===== config.mk =====
export PLATFORM = asap7
export DESIGN_NAME = apb_master_flat
export DESIGN_NICKNAME = d
export VERILOG_FILES = /design/src/rtl/apb_master_if.sv /design/src/rtl/apb_master.sv /design/src/flat_wrapper.sv
export SDC_FILE = /design/constraint.sdc
export NUM_CORES = 1
export LEC_CHECK = 0
export ABC_AREA = 0
export ABC_CLOCK_PERIOD_IN_PS = 160
export BUFFER_PORTS_ARGS = -buffer_cell BUFx2_ASAP7_75t_R
export CAP_MARGIN = 10
export CELL_PAD_IN_SITES_DETAIL_PLACEMENT = 0
export CELL_PAD_IN_SITES_GLOBAL_PLACEMENT = 1
export CORE_MARGIN = 2
export CORE_UTILIZATION = 26
export CORNER = BC
export DETAILED_ROUTE_END_ITERATION = 12
export GPL_TIMING_DRIVEN = 0
export PLACE_DENSITY = 0.66
export SYNTH_ARGS = -nofsm -noshare
export SYNTH_HDL_FRONTEND = slang
export SYNTH_SLANG_ARGS = --single-unit

===== constraint.sdc =====
# times in ps, capacitances in fF
create_clock -name clk -period 160 [get_ports clk]
set_input_delay 8 -clock clk [delete_from_list [all_inputs] [get_ports clk]]
set_output_delay 8 -clock clk [all_outputs]
set_load 1 [all_outputs]

===== src/rtl/apb_master_if.sv =====
// Bundles the local command/response port and the APB segment signals driven by apb_master.
interface apb_master_if #(
  parameter int ADDR_W = 32,
  parameter int DATA_W = 32
);
  logic              cmd_valid;
  logic              cmd_ready;
  logic              cmd_write;
  logic [ADDR_W-1:0] cmd_addr;
  logic [DATA_W-1:0] cmd_wdata;
  logic              rsp_valid;
  logic              rsp_ready;
  logic [DATA_W-1:0] rsp_rdata;
  logic              rsp_err;
  logic              rsp_timeout;
  logic              PSELx;
  logic              PENABLE;
  logic              PWRITE;
  logic [ADDR_W-1:0] PADDR;
  logic [DATA_W-1:0] PWDATA;
  logic [DATA_W-1:0] PRDATA;
  logic              PREADY;
  logic              PSLVERR;

  modport master (
    input  cmd_valid, cmd_write, cmd_addr, cmd_wdata, rsp_ready, PRDATA, PREADY, PSLVERR,
    output cmd_ready, rsp_valid, rsp_rdata, rsp_err, rsp_timeout,
    output PSELx, PENABLE, PWRITE, PADDR, PWDATA
  );

  modport slave (
    output cmd_valid, cmd_write, cmd_addr, cmd_wdata, rsp_ready, PRDATA, PREADY, PSLVERR,
    input  cmd_ready, rsp_valid, rsp_rdata, rsp_err, rsp_timeout,
    input  PSELx, PENABLE, PWRITE, PADDR, PWDATA
  );
endinterface


===== src/rtl/apb_master.sv =====
// Single-beat APB requester: command port -> SETUP/ACCESS transfer -> held response,
// with an optional ACCESS-phase timeout for slaves that never raise PREADY.
module apb_master #(
  parameter int ADDR_W  = 32,
  parameter int DATA_W  = 32,
  parameter int TIMEOUT = 16
) (
  input  logic          clk,
  input  logic          RESETn,
  apb_master_if.master  bus
);

  localparam int CNT_W = (TIMEOUT > 1) ? $clog2(TIMEOUT) : 1;
  localparam bit TO_EN = (TIMEOUT != 0);
  localparam logic [CNT_W-1:0] CNT_LAST = TO_EN ? CNT_W'(TIMEOUT - 1) : {CNT_W{1'b0}};

  typedef enum logic [1:0] {
    ST_IDLE   = 2'b00,
    ST_SETUP  = 2'b01,
    ST_ACCESS = 2'b10
  } state_t;

  state_t            state_r, state_next_s;
  logic [CNT_W-1:0]  cnt_r, cnt_next_s;
  logic              psel_r, psel_next_s;
  logic              penable_r, penable_next_s;
  logic              pwrite_r, pwrite_next_s;
  logic [ADDR_W-1:0] paddr_r, paddr_next_s;
  logic [DATA_W-1:0] pwdata_r, pwdata_next_s;
  logic              rsp_valid_r, rsp_valid_next_s;
  logic              rsp_err_r, rsp_err_next_s;
  logic              rsp_timeout_r, rsp_timeout_next_s;
  logic [DATA_W-1:0] rsp_rdata_r, rsp_rdata_next_s;
  logic              cmd_ready_s;

  // Ready only when idle and no response is waiting, so cmd_valid never feeds back into cmd_ready.
  assign cmd_ready_s = (state_r == ST_IDLE) & ~rsp_valid_r;

  // Next-state and next-output computation; every register holds unless a branch says otherwise.
  always_comb begin
    state_next_s       = state_r;
    cnt_next_s         = cnt_r;
    psel_next_s        = psel_r;
    penable_next_s     = penable_r;
    pwrite_next_s      = pwrite_r;
    paddr_next_s       = paddr_r;
    pwdata_next_s      = pwdata_r;
    rsp_valid_next_s   = rsp_valid_r;
    rsp_err_next_s     = rsp_err_r;
    rsp_timeout_next_s = rsp_timeout_r;
    rsp_rdata_next_s   = rsp_rdata_r;

    if (rsp_valid_r && bus.rsp_ready) begin
      rsp_valid_next_s   = 1'b0;
      rsp_err_next_s     = 1'b0;
      rsp_timeout_next_s = 1'b0;
    end else begin
      rsp_valid_next_s   = rsp_valid_r;
    end

    case (state_r)
      ST_IDLE: begin
        if (bus.cmd_valid && cmd_ready_s) begin
          state_next_s   = ST_SETUP;
          paddr_next_s   = bus.cmd_addr;
          pwrite_next_s  = bus.cmd_write;
          pwdata_next_s  = bus.cmd_wdata;
          psel_next_s    = 1'b1;
          penable_next_s = 1'b0;
        end else begin
          psel_next_s    = 1'b0;
          penable_next_s = 1'b0;
        end
      end
      ST_SETUP: begin
        state_next_s   = ST_ACCESS;
        penable_next_s = 1'b1;
        cnt_next_s     = {CNT_W{1'b0}};
      end
      ST_ACCESS: begin
        if (bus.PREADY) begin
          state_next_s       = ST_IDLE;
          psel_next_s        = 1'b0;
          penable_next_s     = 1'b0;
          rsp_valid_next_s   = 1'b1;
          rsp_err_next_s     = bus.PSLVERR;
          rsp_timeout_next_s = 1'b0;
          rsp_rdata_next_s   = pwrite_r ? {DATA_W{1'b0}} : bus.PRDATA;
        end else if (TO_EN && (cnt_r == CNT_LAST)) begin
          // The counter reaches TIMEOUT-1 on the last allowed ACCESS cycle.
          state_next_s       = ST_IDLE;
          psel_next_s        = 1'b0;
          penable_next_s     = 1'b0;
          rsp_valid_next_s   = 1'b1;
          rsp_err_next_s     = 1'b1;
          rsp_timeout_next_s = 1'b1;
          rsp_rdata_next_s   = {DATA_W{1'b0}};
        end else begin
          cnt_next_s         = cnt_r + CNT_W'(1);
        end
      end
      default: begin
        state_next_s   = ST_IDLE;
        psel_next_s    = 1'b0;
        penable_next_s = 1'b0;
      end
    endcase
  end

  // State and output registers with asynchronous active-low reset.
  always_ff @(posedge clk or negedge RESETn) begin
    if (!RESETn) begin
      state_r       <= ST_IDLE;
      cnt_r         <= {CNT_W{1'b0}};
      psel_r        <= 1'b0;
      penable_r     <= 1'b0;
      pwrite_r      <= 1'b0;
      paddr_r       <= {ADDR_W{1'b0}};
      pwdata_r      <= {DATA_W{1'b0}};
      rsp_valid_r   <= 1'b0;
      rsp_err_r     <= 1'b0;
      rsp_timeout_r <= 1'b0;
      rsp_rdata_r   <= {DATA_W{1'b0}};
    end else begin
      state_r       <= state_next_s;
      cnt_r         <= cnt_next_s;
      psel_r        <= psel_next_s;
      penable_r     <= penable_next_s;
      pwrite_r      <= pwrite_next_s;
      paddr_r       <= paddr_next_s;
      pwdata_r      <= pwdata_next_s;
      rsp_valid_r   <= rsp_valid_next_s;
      rsp_err_r     <= rsp_err_next_s;
      rsp_timeout_r <= rsp_timeout_next_s;
      rsp_rdata_r   <= rsp_rdata_next_s;
    end
  end

  assign bus.cmd_ready   = cmd_ready_s;
  assign bus.PSELx       = psel_r;
  assign bus.PENABLE     = penable_r;
  assign bus.PWRITE      = pwrite_r;
  assign bus.PADDR       = paddr_r;
  assign bus.PWDATA      = pwdata_r;
  assign bus.rsp_valid   = rsp_valid_r;
  assign bus.rsp_err     = rsp_err_r;
  assign bus.rsp_timeout = rsp_timeout_r;
  assign bus.rsp_rdata   = rsp_rdata_r;

endmodule

===== src/flat_wrapper.sv =====
// flat-port wrapper written by rule: the top's interface ports become plain ports
module apb_master_flat 
#(
  parameter int ADDR_W  = 32,
  parameter int DATA_W  = 32,
  parameter int TIMEOUT = 16
)
  (clk, RESETn, bus_cmd_valid, bus_cmd_write, bus_cmd_addr, bus_cmd_wdata, bus_rsp_ready, bus_PRDATA, bus_PREADY, bus_PSLVERR, bus_cmd_ready, bus_rsp_valid, bus_rsp_rdata, bus_rsp_err, bus_rsp_timeout, bus_PSELx, bus_PENABLE, bus_PWRITE, bus_PADDR, bus_PWDATA);
  apb_master_if #(.ADDR_W(ADDR_W), .DATA_W(DATA_W)) bus_i ();
  input  logic clk;
  input  logic RESETn;
  input wire logic [$bits(bus_i.cmd_valid)-1:0] bus_cmd_valid;
  input wire logic [$bits(bus_i.cmd_write)-1:0] bus_cmd_write;
  input wire logic [$bits(bus_i.cmd_addr)-1:0] bus_cmd_addr;
  input wire logic [$bits(bus_i.cmd_wdata)-1:0] bus_cmd_wdata;
  input wire logic [$bits(bus_i.rsp_ready)-1:0] bus_rsp_ready;
  input wire logic [$bits(bus_i.PRDATA)-1:0] bus_PRDATA;
  input wire logic [$bits(bus_i.PREADY)-1:0] bus_PREADY;
  input wire logic [$bits(bus_i.PSLVERR)-1:0] bus_PSLVERR;
  output wire logic [$bits(bus_i.cmd_ready)-1:0] bus_cmd_ready;
  output wire logic [$bits(bus_i.rsp_valid)-1:0] bus_rsp_valid;
  output wire logic [$bits(bus_i.rsp_rdata)-1:0] bus_rsp_rdata;
  output wire logic [$bits(bus_i.rsp_err)-1:0] bus_rsp_err;
  output wire logic [$bits(bus_i.rsp_timeout)-1:0] bus_rsp_timeout;
  output wire logic [$bits(bus_i.PSELx)-1:0] bus_PSELx;
  output wire logic [$bits(bus_i.PENABLE)-1:0] bus_PENABLE;
  output wire logic [$bits(bus_i.PWRITE)-1:0] bus_PWRITE;
  output wire logic [$bits(bus_i.PADDR)-1:0] bus_PADDR;
  output wire logic [$bits(bus_i.PWDATA)-1:0] bus_PWDATA;
  assign bus_i.cmd_valid = bus_cmd_valid;
  assign bus_i.cmd_write = bus_cmd_write;
  assign bus_i.cmd_addr = bus_cmd_addr;
  assign bus_i.cmd_wdata = bus_cmd_wdata;
  assign bus_i.rsp_ready = bus_rsp_ready;
  assign bus_i.PRDATA = bus_PRDATA;
  assign bus_i.PREADY = bus_PREADY;
  assign bus_i.PSLVERR = bus_PSLVERR;
  assign bus_cmd_ready = bus_i.cmd_ready;
  assign bus_rsp_valid = bus_i.rsp_valid;
  assign bus_rsp_rdata = bus_i.rsp_rdata;
  assign bus_rsp_err = bus_i.rsp_err;
  assign bus_rsp_timeout = bus_i.rsp_timeout;
  assign bus_PSELx = bus_i.PSELx;
  assign bus_PENABLE = bus_i.PENABLE;
  assign bus_PWRITE = bus_i.PWRITE;
  assign bus_PADDR = bus_i.PADDR;
  assign bus_PWDATA = bus_i.PWDATA;
  apb_master #(.ADDR_W(ADDR_W), .DATA_W(DATA_W), .TIMEOUT(TIMEOUT)) u_core (.clk(clk), .RESETn(RESETn), .bus(bus_i));
endmodule

==> impl_summary.log, run 1 <==
[metrics] status: finished, violations left
[metrics] failing checks: negative setup slack
[metrics] Hold Crit Start: bus_cmd_valid
[metrics] number of I/O port buffers: 204
[metrics] worst hold path type: primary input to flip-flop
[metrics] worst-path maximum fanout: 10
[metrics] full die area: around 410 sq um
[metrics] origin of the critical flop-to-flop path: u_core.cnt_r[0]
[metrics] register cell area after layout: approximately 41 sq um
[metrics] die height: 20.33 um
[metrics] min Tclk post-route: 182.0 ps
[metrics] TNS Setup: -1170 ps
[metrics] critical path's slowest cell: DFFASRHQNx1_ASAP7_75t_R
[metrics] first-pass GRT wire length: roughly 3.3 mm
[metrics] Final Hold Violating Endpoints: 0
[metrics] length of routed M4 wiring: 353 um
[metrics] unrepaired setup endpoints after global routing: yes
[metrics] placement-stage worst setup slack: -38.14 ps
[metrics] Synth cell types: 22
[metrics] worst setup margin: -22.02 ps
[metrics] wire length on M2: roughly 900 um
[metrics] ratio of cells with drive above 1 in the final layout: 0.5514
[metrics] Post-Syn Instances: 479
[metrics] M3 WL post-DR: between 1 and 1.5 mm
[metrics] clock insertion delay at the later pin of the skew report: 52 ps
[metrics] Max-Cap Viols: 0
[metrics] GR Overflow Total: 0
[metrics] routed via count divided by cell count: around 5.7
[metrics] total area of multi-input combinational cells: between 20 and 25 sq um
[metrics] largest net degree at the start of global routing: just under 60
[metrics] DRC: 0
[metrics] std cell rows: 59
[metrics] final routed wirelength across all metal layers: around 2.4 mm
[metrics] Final Setup Violations: 90
[metrics] worst slew slack as a fraction of its limit: 0.4091
[metrics] number of DRC violations after detailed-routing iteration 0: between 150 and 200
[metrics] placeable core area: 258.9 sq um
[metrics] initial standard-cell utilization of the core: 0.2679
[metrics] Max rail drop VDD: 0.01443 V
[metrics] vias in the first global route: approximately 6000
[metrics] crit-path cells: OR4x1 -> BUFx3 -> OR3x2 -> AND2x4 -> BUFx6f -> AO21x2
[metrics] flops & latches, synth: approximately 110
[metrics] path type of the worst setup path: flip-flop to flip-flop
[metrics] routed vias: 7134
[metrics] launching element type of the critical path: flip-flop
[metrics] H-tree level count: 3
[metrics] P_leak: around 0.062 uW
[metrics] measured slew at the worst slew-check pin: about 190 ps
[metrics] Synth Cell Area: roughly 69 sq um
[metrics] Seq/Total Area, Yosys: 0.5903
[metrics] Tcrit/Tclk final: 1.138
[metrics] Setup crit start: u_core.cnt_r[0]
[metrics] boundary pin count: a little over 200
[metrics] required time worst endpoint: a little over 200 ps
[metrics] TritonCTS Buffers: 9
[metrics] synth-to-layout area growth: 78.07%
[metrics] antenna-violating nets left: 0
[metrics] final weighted congestion of routability-driven global placement: between 0.5 and 0.6
[metrics] worst clock skew on the final layout: between 3 and 4 ps
[metrics] iteration count of the initial detailed-routing pass: 3
[metrics] Worst-path clk slew: approximately 27 ps
[metrics] wire length per cell after detailed routing: about 1.9 um
[metrics] top achievable clock speed: between 5000 and 6000 MHz
[metrics] Detail Placement HPWL: ~1.5 mm
[metrics] Die X: slightly above 20 um
[metrics] Sink Count: 108
[metrics] number of max-slew violations in the final report: 0
[metrics] number of antenna repair diodes: 0
[metrics] synthesized area divided by synthesized cell count: 0.1448 sq um
[metrics] endpoint kind of the worst setup timing path: flip-flop
[metrics] # fillers: approximately 1300
[metrics] Bufs on Longest Clock Path: 2
[metrics] arrival time at the worst endpoint: between 200 and 250 ps
[metrics] TritonCTS clock tree: done
[metrics] all-layer global routing usage: 0.06242
[metrics] largest stage delay on the critical path: 47 ps
[metrics] Yosys warnings: 1
[metrics] total power divided by cell area: approximately 45000 nW/um^2
[metrics] Total Nets Final: ~1200
[metrics] root buf cell: BUFx4_ASAP7_75t_R
==> synthesized netlist by cell type <==
| cell | n | area, sq um |
|---|---|---|
| INVx1_ASAP7_75t_R | 109 | 4.768 |
| DFFASRHQNx1_ASAP7_75t_R | 108 | 40.94 |
| AND3x1_ASAP7_75t_R | 99 | 8.661 |
| AO21x1_ASAP7_75t_R | 73 | 6.386 |
| AO21x2_ASAP7_75t_R | 29 | 2.960 |
| BUFx2_ASAP7_75t_R | 25 | 1.823 |
| AND2x2_ASAP7_75t_R | 3 | 0.2624 |
| AOI21x1_ASAP7_75t_R | 3 | 0.3499 |
| BUFx3_ASAP7_75t_R | 3 | 0.2624 |
| BUFx6f_ASAP7_75t_R | 3 | 0.4374 |
| NAND2x1_ASAP7_75t_R | 3 | 0.2624 |
| OR2x2_ASAP7_75t_R | 3 | 0.2624 |
| OR3x1_ASAP7_75t_R | 3 | 0.2624 |
| OR4x1_ASAP7_75t_R | 3 | 0.3062 |
| AND4x1_ASAP7_75t_R | 2 | 0.2041 |
| AOI211x1_ASAP7_75t_R | 2 | 0.3499 |
| OA21x2_ASAP7_75t_R | 2 | 0.2041 |
| OAI21x1_ASAP7_75t_R | 2 | 0.2333 |
| AND2x4_ASAP7_75t_R | 1 | 0.1458 |
| AO22x1_ASAP7_75t_R | 1 | 0.1312 |
| OR3x2_ASAP7_75t_R | 1 | 0.1021 |
| TIEHIx1_ASAP7_75t_R | 1 | 0.04374 |
==> final cells by class <==
cell class / instances / share of cell area
Sequential cell: 108 / 0.3315
Buffer: 31 / 0.03541
Clock inverter: 7 / 0.01322
Multi-Input combinational cell: 230 / 0.1713
Clock buffer: 9 / 0.007437
Tie cell: 108 / 0.03825
Tap cell: 118 / 0.02786
Timing Repair Buffer: 537 / 0.3361
Inverter: 109 / 0.03896
==> timing repair <==
item,4_1_cts,5_1_grt
setup buffers,12,6
hold endpoints to repair,155,100
resized for setup,50,28
endpoints found under the setup margin,97,98
hold buffers,190,115
pin swaps,3,50
gates cloned,5,5
==> where the power goes <==
part,internal [uW],switching (uW)
registers,1660,153
clock network,180,404
logic,1760,1350
total,3600,1910
==> cells by family after synthesis <==
logic type | after synthesis | synth area share
AOI/OAI and AO/OA | 112 | 0.1530
buffers and inverters | 140 | 0.1051
DFF | 108 | 0.5903
other | 1 | 0.0006306
and+or+nand+nor | 118 | 0.1509
==> layout by cell type (no fill, tap or decap), types with 2 or more instances in the layout <==
master                    count
OAI21x1_ASAP7_75t_R           2
AND2x2_ASAP7_75t_R            3
TIEHIx1_ASAP7_75t_R         108
CKINVDCx5p33_ASAP7_75t_R      2
OA21x2_ASAP7_75t_R            2
BUFx2_ASAP7_75t_R           519
AND4x1_ASAP7_75t_R            2
OR3x1_ASAP7_75t_R             3
OR2x2_ASAP7_75t_R             3
BUFx3_ASAP7_75t_R            16
DFFASRHQNx1_ASAP7_75t_R     108
BUFx12f_ASAP7_75t_R          15
AND3x1_ASAP7_75t_R           98
AOI211x1_ASAP7_75t_R          2
INVx2_ASAP7_75t_R             3
BUFx6f_ASAP7_75t_R           14
BUFx4f_ASAP7_75t_R            3
CKINVDCx6p67_ASAP7_75t_R      2
INVx1_ASAP7_75t_R           106
INVx5_ASAP7_75t_R             2
BUFx4_ASAP7_75t_R             9
AOI21x1_ASAP7_75t_R           3
AO21x1_ASAP7_75t_R           73
OR4x1_ASAP7_75t_R             3
NAND2x1_ASAP7_75t_R           2
AO21x2_ASAP7_75t_R           29
==> per-layer routing <==
layer	GRT usage	up-vias	part of all wire
M1	-	2729	-
M7	0	-	0
M3	0.1080	503	0.44
M6	0	0	0
M2	0.1381	3804	0.37
M5	0.01812	0	0.042
M4	0.04629	98	0.15
==> through the flow <==
stage | util | hold slack [ps] | area (sq um) | total power [uW] | cells
floorplan | - | -8.904 | 74.20 | 3320 | 586
global placement | 0.3573 | 18.27 | 92.51 | 4173 | 908
detailed placement | 0.3586 | 17.72 | 92.85 | 4176 | 909
CTS | 0.4355 | -25.70 | 112.8 | 5228 | 1132
global route | 0.4770 | 0.2379 | 123.5 | 5739 | 1257
finish | 0.4770 | 2.744 | 123.5 | 5511 | 1257
==> critical path: cells and delay by family (launching register included) <==
| family | cells | cell delay, ps |
|---|---|---|
| AND/OR/NAND/NOR | 3 | 77 |
| flip-flops | 1 | 47 |
| buffers and inverters | 2 | 34 |
| AO/OA/AOI/OAI | 1 | 18 |
==> sequential cells by signal, summed over array words and instances (netlist names) <==
| register | flops |
|---|---|
| u_core.bus.PADDR | 32 |
| u_core.bus.PENABLE | 1 |
| u_core.bus.PSELx | 1 |
| u_core.bus.PWDATA | 32 |
| u_core.bus.PWRITE | 1 |
| u_core.bus.rsp_err | 1 |
| u_core.bus.rsp_rdata | 32 |
| u_core.bus.rsp_timeout | 1 |
| u_core.bus.rsp_valid | 1 |
| u_core.cnt_r | 4 |
| u_core.state_r | 2 |
==> worst paths after layout <==
path,to,slack [ps],cells past startpoint
worst max register to register,u_core.bus.rsp_rdata[18],-22,6
worst min register to register,u_core.bus.PENABLE,47,2
min in group asynchronous,u_core.bus.rsp_rdata[26],12,6
worst min-delay path,u_core.bus.PWDATA[8],3,4
worst max-delay path,u_core.bus.rsp_rdata[18],-22,6
max in group asynchronous,u_core.bus.PADDR[9],84,5
(Power assumes the default switching activity.)
==> run 2: changes to the inputs <==
--- a/config.mk
+++ b/config.mk
@@ -6,7 +6,7 @@
 export NUM_CORES = 1
 export LEC_CHECK = 0
 export ABC_AREA = 0
-export ABC_CLOCK_PERIOD_IN_PS = 160
+export ABC_CLOCK_PERIOD_IN_PS = 210
 export BUFFER_PORTS_ARGS = -buffer_cell BUFx2_ASAP7_75t_R
 export CAP_MARGIN = 10
 export CELL_PAD_IN_SITES_DETAIL_PLACEMENT = 0
@@ -16,7 +16,7 @@
 export CORNER = BC
 export DETAILED_ROUTE_END_ITERATION = 12
 export GPL_TIMING_DRIVEN = 0
-export PLACE_DENSITY = 0.66
+export PLACE_DENSITY = 0.64
 export SYNTH_ARGS = -nofsm -noshare
 export SYNTH_HDL_FRONTEND = slang
 export SYNTH_SLANG_ARGS = --single-unit
==> constraint.sdc (replaced) <==
# times in ps, capacitances in fF
create_clock -name clk -period 210 [get_ports clk]
set_input_delay 10.5 -clock clk [delete_from_list [all_inputs] [get_ports clk]]
set_output_delay 10.5 -clock clk [all_outputs]
set_load 1 [all_outputs]
==> impl_summary.log, run 2 (synthesis gave the netlist of run 1 again) <==
[metrics] Total Nets Final: 1165 (was 1237)
[metrics] DRC: 0 (unchanged)
[metrics] boundary pin count: 206 (unchanged)
[metrics] GR Overflow Total: 0 (unchanged)
[metrics] placement-stage worst setup slack: 11.22 ps (was -38.14 ps)
[metrics] final standard cell count with taps included and fillers excluded: 1185 (was 1257)
[metrics] vias in the first global route: 5941 (was 5987)
[metrics] length of routed M4 wiring: 342 um (was 353 um)
[metrics] number of antenna repair diodes: 0 (unchanged)
[metrics] switching power: 1325 uW (was 1911 uW)
[metrics] Sink Count: 108 (unchanged)
[metrics] Tcrit/Tclk final: 0.9618 (was 1.138)
[metrics] combinational group share of total power: 0.511 (was 0.566)
[metrics] total placed instance area: 93.01 sq um (was 92.85 sq um)
[metrics] Final Setup Violations: 0 (was 90)
[metrics] routed via count divided by cell count: 5.608 (was 5.675)
[metrics] antenna-violating nets left: 0 (unchanged)
[metrics] number of DRC violations after detailed-routing iteration 0: 87 (was 187)
[metrics] largest stage delay on the critical path: 59 ps (was 47 ps)
[metrics] crit-path cells: OR4x1 -> AOI211x1 -> BUFx3 -> AND3x1 -> AO21x2 (was OR4x1 -> BUFx3 -> OR3x2 -> AND2x4 -> BUFx6f -> AO21x2)
[metrics] measured slew at the worst slew-check pin: 103.9 ps (was 189.1 ps)
[metrics] number of max-slew violations in the final report: 0 (unchanged)
[metrics] most used cells in the layout excluding fill and tap cells: BUFx2_ASAP7_75t_R, INVx1_ASAP7_75t_R, DFFASRHQNx1_ASAP7_75t_R, TIEHIx1_ASAP7_75t_R, AND3x1_ASAP7_75t_R (was BUFx2_ASAP7_75t_R, DFFASRHQNx1_ASAP7_75t_R, TIEHIx1_ASAP7_75t_R, INVx1_ASAP7_75t_R, AND3x1_ASAP7_75t_R)
[metrics] worst clock skew on the final layout: 3.718 ps (was 3.930 ps)
[metrics] Worst-path clk slew: 26 ps (was 27 ps)
[metrics] required time worst endpoint: 248 ps (was 208 ps)
[metrics] final weighted congestion of routability-driven global placement: 0.5359 (was 0.5331)
[metrics] cell class contributing the biggest share of worst-path delay: simple AND/OR/NAND/NOR gates (unchanged)
[metrics] status: completed (was finished, violations left)
[metrics] launching element type of the critical path: flip-flop (unchanged)
[metrics] M3 WL post-DR: 899 um (was 1.034 mm)
[metrics] all-layer global routing usage: 0.06129 (was 0.06242)
[metrics] origin of the critical flop-to-flop path: u_core.cnt_r[0] (unchanged)
[metrics] Placed Instances: 910 (was 909)
[metrics] ratio of cells with drive above 1 in the final layout: 0.5164 (was 0.5514)
[metrics] synth-to-layout area growth: 64.05% (was 78.07%)
[metrics] net switching share of the total power: 0.3578 (was 0.3469)
[metrics] Die X: 20.33 um (unchanged)
[metrics] arrival time at the worst endpoint: 240 ps (was 230 ps)
[metrics] top metal layer carrying routed signals: M5 (unchanged)
[metrics] unrepaired setup endpoints after global routing: no (was yes)
[metrics] wire length on M2: 851 um (was 880 um)
[metrics] TNS Setup: 0 ps (was -1170 ps)
[metrics] final routed wirelength across all metal layers: 2.212 mm (was 2.368 mm)
[metrics] largest net degree at the start of global routing: 43 (was 58)
[metrics] worst-path maximum fanout: 10 (unchanged)
[metrics] die height: 20.33 um (unchanged)
[metrics] root buf cell: BUFx4_ASAP7_75t_R (unchanged)
[metrics] worst setup margin: 8.028 ps (was -22.02 ps)
[metrics] endpoint kind of the worst setup timing path: flip-flop (unchanged)
[metrics] TritonCTS Buffers: 9 (unchanged)
[metrics] Max rail drop VDD: 0.008594 V (was 0.01443 V)
[metrics] std cell rows: 59 (unchanged)
[metrics] part of the power in the clock network: 0.116 (was 0.106)
[metrics] min Tclk post-route: 202.0 ps (was 182.0 ps)
[metrics] total power divided by cell area: 32550 nW/um^2 (was 44620 nW/um^2)
[metrics] Internal Power: 2379 uW (was 3599 uW)
[metrics] leading cell type in the layout, fill and taps excluded: BUFx2_ASAP7_75t_R (unchanged)
[metrics] Max-Cap Viols: 0 (unchanged)
[metrics] first-pass GRT wire length: 3.230 mm (was 3.300 mm)
[metrics] P_leak: 0.05375 uW (was 0.06208 uW)
[metrics] worst slew slack as a fraction of its limit: 0.6752 (was 0.4091)
[metrics] path type of the worst setup path: flip-flop to flip-flop (unchanged)
[metrics] clock insertion delay at the later pin of the skew report: 50 ps (was 52 ps)
[metrics] Setup crit start: u_core.cnt_r[0] (unchanged)
[metrics] # fillers: 1383 (was 1295)
[metrics] H-tree level count: 3 (unchanged)
[metrics] Final Hold Violating Endpoints: 0 (unchanged)
[metrics] worst hold path type: primary input to asynchronous set/reset pin (was primary input to flip-flop)
[metrics] TritonCTS clock tree: done (unchanged)
[metrics] iteration count of the initial detailed-routing pass: 4 (was 3)
[metrics] wire length per cell after detailed routing: 1.867 um (was 1.884 um)
[metrics] top achievable clock speed: 4951 MHz (was 5494 MHz)
[metrics] Detail Placement HPWL: 1.563 mm (was 1.539 mm)
[metrics] number of I/O port buffers: 204 (unchanged)
[metrics] initial standard-cell utilization of the core: 0.2679 (unchanged)
[metrics] critical path's slowest cell: DFFASRHQNx1_ASAP7_75t_R (unchanged)
[metrics] cell area after layout: 113.8 sq um (was 123.5 sq um)
[metrics] number of buffer and inverter instances along the worst setup path: 1 (was 2)
[metrics] Bufs on Longest Clock Path: 2 (unchanged)
[metrics] placeable core area: 258.9 sq um (unchanged)
[metrics] routed vias: 6646 (was 7134)
[metrics] full die area: 413.4 sq um (unchanged)
[metrics] share of total power in sequential cells: 0.373 (was 0.328)
## run 2: cell types whose count changed in the layout (fill, tap and decap cells not counted), moves of 2 or more
cell,previous run,this run
INVx1_ASAP7_75t_R,106,109
CKINVDCx6p67_ASAP7_75t_R,2,0
BUFx4f_ASAP7_75t_R,3,0
BUFx2_ASAP7_75t_R,519,485
BUFx12f_ASAP7_75t_R,15,0
INVx2_ASAP7_75t_R,3,0
BUFx3_ASAP7_75t_R,16,6
BUFx6f_ASAP7_75t_R,14,3
## run 2: repair_timing
item,in CTS,in global routing
hold endpoints to repair,136,51
hold buffers,187,72
setup buffers,1,0
gates resized for setup,0,1
endpoints found under the setup margin,1,20
pin swaps,0,0
## run 2: layer usage
| layer | global-route usage | up-vias |
|---|---|---|
| M1 | - | 2585 |
| M2 | 0.1350 | 3534 |
| M3 | 0.1033 | 432 |
| M4 | 0.04366 | 95 |
| M5 | 0.02380 | 0 |
| M6 | 0 | 0 |
| M7 | 0 | - |
## run 2: area by class of cell
| class | instances | area, sq um | area share |
|---|---|---|---|
| Clock buffer | 10 | 1.094 | 0.009610 |
| Tie cell | 108 | 4.724 | 0.04152 |
| Clock inverter | 6 | 0.7727 | 0.006791 |
| Inverter | 109 | 4.768 | 0.04190 |
| Sequential cell | 108 | 40.94 | 0.3598 |
| Tap cell | 118 | 3.441 | 0.03024 |
| Multi-Input combinational cell | 230 | 21.08 | 0.1853 |
| Timing Repair Buffer | 466 | 34.50 | 0.3032 |
| Buffer | 30 | 2.464 | 0.02166 |
## run 2: worst register-to-register path, stage by stage, from the launching register on
cell	delay [ps]
DFFASRHQNx1_ASAP7_75t_R	59
OR4x1_ASAP7_75t_R	41
AOI211x1_ASAP7_75t_R	29
BUFx3_ASAP7_75t_R	28
AND3x1_ASAP7_75t_R	22
AO21x2_ASAP7_75t_R	12
## run 2: worst paths after layout
kind / to / cells after the start / slack (ps)
worst min-delay path: u_core.bus.PWDATA[18] / 5 / 2
max in group asynchronous: u_core.bus.rsp_rdata[14] / 5 / 158
worst max-delay path: u_core.bus.rsp_rdata[30] / 5 / 8
worst min register to register: u_core.bus.PENABLE / 2 / 48
min in group clk: u_core.bus.PWDATA[20] / 5 / 2
worst max register to register: u_core.bus.rsp_rdata[30] / 5 / 8
## run 2: stage by stage
| stage | hold slack [ps] | power, uW | util |
|---|---|---|---|
| 2_1_floorplan | -6.404 | 2508 | - |
| 3_3_place_gp | 20.64 | 3164 | 0.3567 |
| 3_5_place_dp | 20.49 | 3165 | 0.3592 |
| 4_1_cts | -22.49 | 3701 | 0.4191 |
| 5_1_grt | -0.2747 | 3867 | 0.4394 |
| 6_report | 1.903 | 3704 | 0.4394 |
## run 2: power groups by stage
stage | Combinational (uW) | Clock, uW | Sequential [uW]
3_3_place_gp | 1750 | 0 | 1410
5_1_grt | 2010 | 459 | 1400
3_5_place_dp | 1750 | 0 | 1410
6_report | 1890 | 430 | 1380
4_1_cts | 1880 | 439 | 1380
2_1_floorplan | 1110 | 0 | 1400
==> run 3: changes to the inputs <==
--- a/config.mk
+++ b/config.mk
@@ -11,7 +11,7 @@
 export CAP_MARGIN = 10
 export CELL_PAD_IN_SITES_DETAIL_PLACEMENT = 0
 export CELL_PAD_IN_SITES_GLOBAL_PLACEMENT = 1
-export CORE_MARGIN = 2
+export CORE_MARGIN = 0.75
 export CORE_UTILIZATION = 26
 export CORNER = BC
 export DETAILED_ROUTE_END_ITERATION = 12
==> impl_summary.log, run 3 (synthesis gave the netlist of run 1 again) <==
[metrics] status: completed (unchanged)
[metrics] Max-Cap Viols: 0 (unchanged)
[metrics] wire length per cell after detailed routing: 1.605 um (was 1.867 um)
[metrics] most used cells in the layout excluding fill and tap cells: BUFx2_ASAP7_75t_R, INVx1_ASAP7_75t_R, DFFASRHQNx1_ASAP7_75t_R, TIEHIx1_ASAP7_75t_R, AND3x1_ASAP7_75t_R (unchanged)
[metrics] part of the power in the clock network: 0.118 (was 0.116)
[metrics] root buf cell: BUFx4_ASAP7_75t_R (unchanged)
[metrics] Resized Gates After CTS: 0 (unchanged)
[metrics] initial standard-cell utilization of the core: 0.2625 (was 0.2679)
[metrics] Die X: 17.83 um (was 20.33 um)
[metrics] Worst-path clk slew: 25 ps (was 26 ps)
[metrics] Final Setup Violations: 0 (unchanged)
[metrics] measured slew at the worst slew-check pin: 181.3 ps (was 103.9 ps)
[metrics] worst slew slack as a fraction of its limit: 0.4333 (was 0.6752)
[metrics] clock insertion delay at the later pin of the skew report: 50 ps (about the same)
[metrics] worst setup margin: 10.16 ps (was 8.028 ps)
[metrics] final routed wirelength across all metal layers: 1.937 mm (was 2.212 mm)
[metrics] share of total power in sequential cells: 0.370 (was 0.373)
[metrics] depth of the most critical reg-to-reg path: 5 (unchanged)
[metrics] routed via count divided by cell count: 5.517 (was 5.608)
[metrics] flop2flop setup slack: 10 ps (was 8 ps)
[metrics] M3 Track Usage GR: 0.1306 (was 0.1033)
[metrics] Tcrit/Tclk final: 0.9516 (was 0.9618)
[metrics] endpoint kind of the worst setup timing path: flip-flop (unchanged)
[metrics] # fillers: 1412 (was 1383)
[metrics] top achievable clock speed: 5004 MHz (was 4951 MHz)
[metrics] required time worst endpoint: 248 ps (about the same)
[metrics] Internal Power: 2396 uW (was 2379 uW)
[metrics] Placed Instances: 911 (was 910)
[metrics] first-pass GRT wire length: 2.969 mm (was 3.230 mm)
[metrics] M4 GRT Util: 0.04225 (was 0.04366)
[metrics] TritonCTS Buffers: 9 (unchanged)
[metrics] placement-stage worst setup slack: 11.37 ps (was 11.22 ps)
[metrics] total power divided by cell area: 32300 nW/um^2 (was 32550 nW/um^2)
[metrics] synth-to-layout area growth: 66.55% (was 64.05%)
[metrics] hold endpoint: u_core.bus.PWDATA[0]
[metrics] routed vias: 6659 (was 6646)
[metrics] worst clock skew on the final layout: 3.586 ps (was 3.718 ps)
[metrics] FF-to-FF End: u_core.bus.rsp_rdata[28] (was u_core.bus.rsp_rdata[30])
[metrics] std cell rows: 60 (was 59)
[metrics] min Tclk post-route: 199.8 ps (was 202.0 ps)
[metrics] boundary pin count: 206 (unchanged)
[metrics] full die area: 318.0 sq um (was 413.4 sq um)
[metrics] overall power: 3731 uW (was 3704 uW)
[metrics] Total Nets Final: 1185 (was 1165)
[metrics] antenna-violating nets left: 0 (unchanged)
[metrics] number of max-slew violations in the final report: 0 (unchanged)
[metrics] switching power: 1335 uW (was 1325 uW)
[metrics] die height: 17.83 um (was 20.33 um)
[metrics] final standard cell count with taps included and fillers excluded: 1207 (was 1185)
[metrics] combinational group share of total power: 0.512 (was 0.511)
[metrics] largest net degree at the start of global routing: 58 (was 43)
[metrics] Detail Placement HPWL: 1.313 mm (was 1.563 mm)
[metrics] Bufs on Longest Clock Path: 2 (unchanged)
[metrics] Final Hold Violating Endpoints: 0 (unchanged)
[metrics] launching element type of the critical path: flip-flop (unchanged)
[metrics] ratio of cells with drive above 1 in the final layout: 0.5253 (was 0.5164)
[metrics] final weighted congestion of routability-driven global placement: 0.5458 (was 0.5359)
[metrics] TritonCTS clock tree: done (unchanged)
[metrics] final design utilization: 0.4373 (was 0.4394)
[metrics] Max rail drop VDD: 0.008615 V (was 0.008594 V)
[metrics] number of I/O port buffers: 204 (unchanged)
[metrics] number of antenna repair diodes: 0 (unchanged)
[metrics] placeable core area: 264.2 sq um (was 258.9 sq um)
[metrics] Sink Count: 108 (unchanged)
[metrics] M2 routing resource usage after global routing: 0.1647 (was 0.1350)
[metrics] vias in the first global route: 6146 (was 5941)
[metrics] net switching share of the total power: 0.3579 (was 0.3578)
[metrics] worst hold path depth: 5
[metrics] H-tree level count: 3 (unchanged)
[metrics] leading cell type in the layout, fill and taps excluded: BUFx2_ASAP7_75t_R (unchanged)
[metrics] GR Overflow Total: 0 (unchanged)
[metrics] P_leak: 0.05472 uW (was 0.05375 uW)
[metrics] worst-path maximum fanout: 10 (unchanged)
[metrics] routing layer with the top usage in global route: M2 (unchanged)
[metrics] number of DRC violations after detailed-routing iteration 0: 155 (was 87)
[metrics] arrival time at the worst endpoint: 238 ps (was 240 ps)
[metrics] path type of the worst setup path: flip-flop to flip-flop (unchanged)
[metrics] worst hold path type: primary input to flip-flop (was primary input to asynchronous set/reset pin)
[metrics] all-layer global routing usage: 0.07147 (was 0.06129)
[metrics] origin of the critical flop-to-flop path: u_core.cnt_r[0] (unchanged)
[metrics] Hold Crit Start: bus_cmd_wdata[0]
[metrics] DRC: 0 (unchanged)
[metrics] unrepaired setup endpoints after global routing: no (unchanged)
[metrics] TNS Setup: 0 ps (unchanged)
[metrics] iteration count of the initial detailed-routing pass: 4 (unchanged)
## run 3: final cells by class
type / instances / area [sq um] / share of cell area
buffer: 30 / 2.449 / 0.02120
clock buffer: 9 / 0.9185 / 0.007952
clock inverter: 7 / 1.414 / 0.01224
inverter: 109 / 4.768 / 0.04127
multi-input combinational: 230 / 21.08 / 0.1825
sequential: 108 / 40.94 / 0.3544
tap: 120 / 3.499 / 0.03029
tie: 108 / 4.724 / 0.04089
timing repair buffer: 486 / 35.72 / 0.3092
## run 3: critical path, stage by stage, from the launching register on
cell and delay (ps):
DFFASRHQNx1_ASAP7_75t_R 59, OR4x1_ASAP7_75t_R 40, AOI211x1_ASAP7_75t_R 26, BUFx3_ASAP7_75t_R 26
AND3x1_ASAP7_75t_R 20, AO21x2_ASAP7_75t_R 12
## run 3: metrics by stage
stage / hold slack [ps] / area (sq um)
final: 2.528 / 115.5
after CTS: -23.65 / 108.7
after global routing: 0.03678 / 115.5
after floorplan: -6.404 / 74.04
after global placement: 20.76 / 92.41
after detailed placement: 20.69 / 92.74
## run 3: per-layer routing
| metal | up-vias | routed length, um |
|---|---|---|
| M1 | 2625 | - |
| M2 | 3540 | 769 |
| M3 | 404 | 857 |
| M4 | 90 | 252 |
| M5 | 0 | 58 |
| M6 | 0 | 0 |
| M7 | - | 0 |
## run 3: worst max path at each step
| stage | start | endpoint | slack, ps | depth (start not counted) |
|---|---|---|---|---|
| CTS | u_core.cnt_r[0] | u_core.bus.rsp_rdata[22] | 8 | 5 |
| global placement | u_core.cnt_r[0] | u_core.bus.rsp_rdata[22] | 12 | 5 |
| global route | u_core.bus.rsp_valid | u_core.bus.PWDATA[24] | 0.2 | 6 |
| floorplan | u_core.cnt_r[0] | u_core.bus.rsp_rdata[10] | 31 | 5 |
| finish | u_core.cnt_r[0] | u_core.bus.rsp_rdata[28] | 10 | 5 |
| detailed placement | u_core.cnt_r[0] | u_core.bus.rsp_rdata[8] | 11 | 5 |
## run 3: power by group through the flow
stage	Combinational [uW]	Clock [uW]	Sequential [uW]
3_5_place_dp	1730	0	1410
4_1_cts	1880	453	1380
2_1_floorplan	1110	0	1400
5_1_grt	2020	475	1400
3_3_place_gp	1720	0	1410
6_report	1910	441	1380
## run 3: timing repair
action,4_1_cts,5_1_grt
endpoints found under the hold margin,154,47
hold buffers,186,93
setup endpoints to repair,1,0
setup buffers,2,0
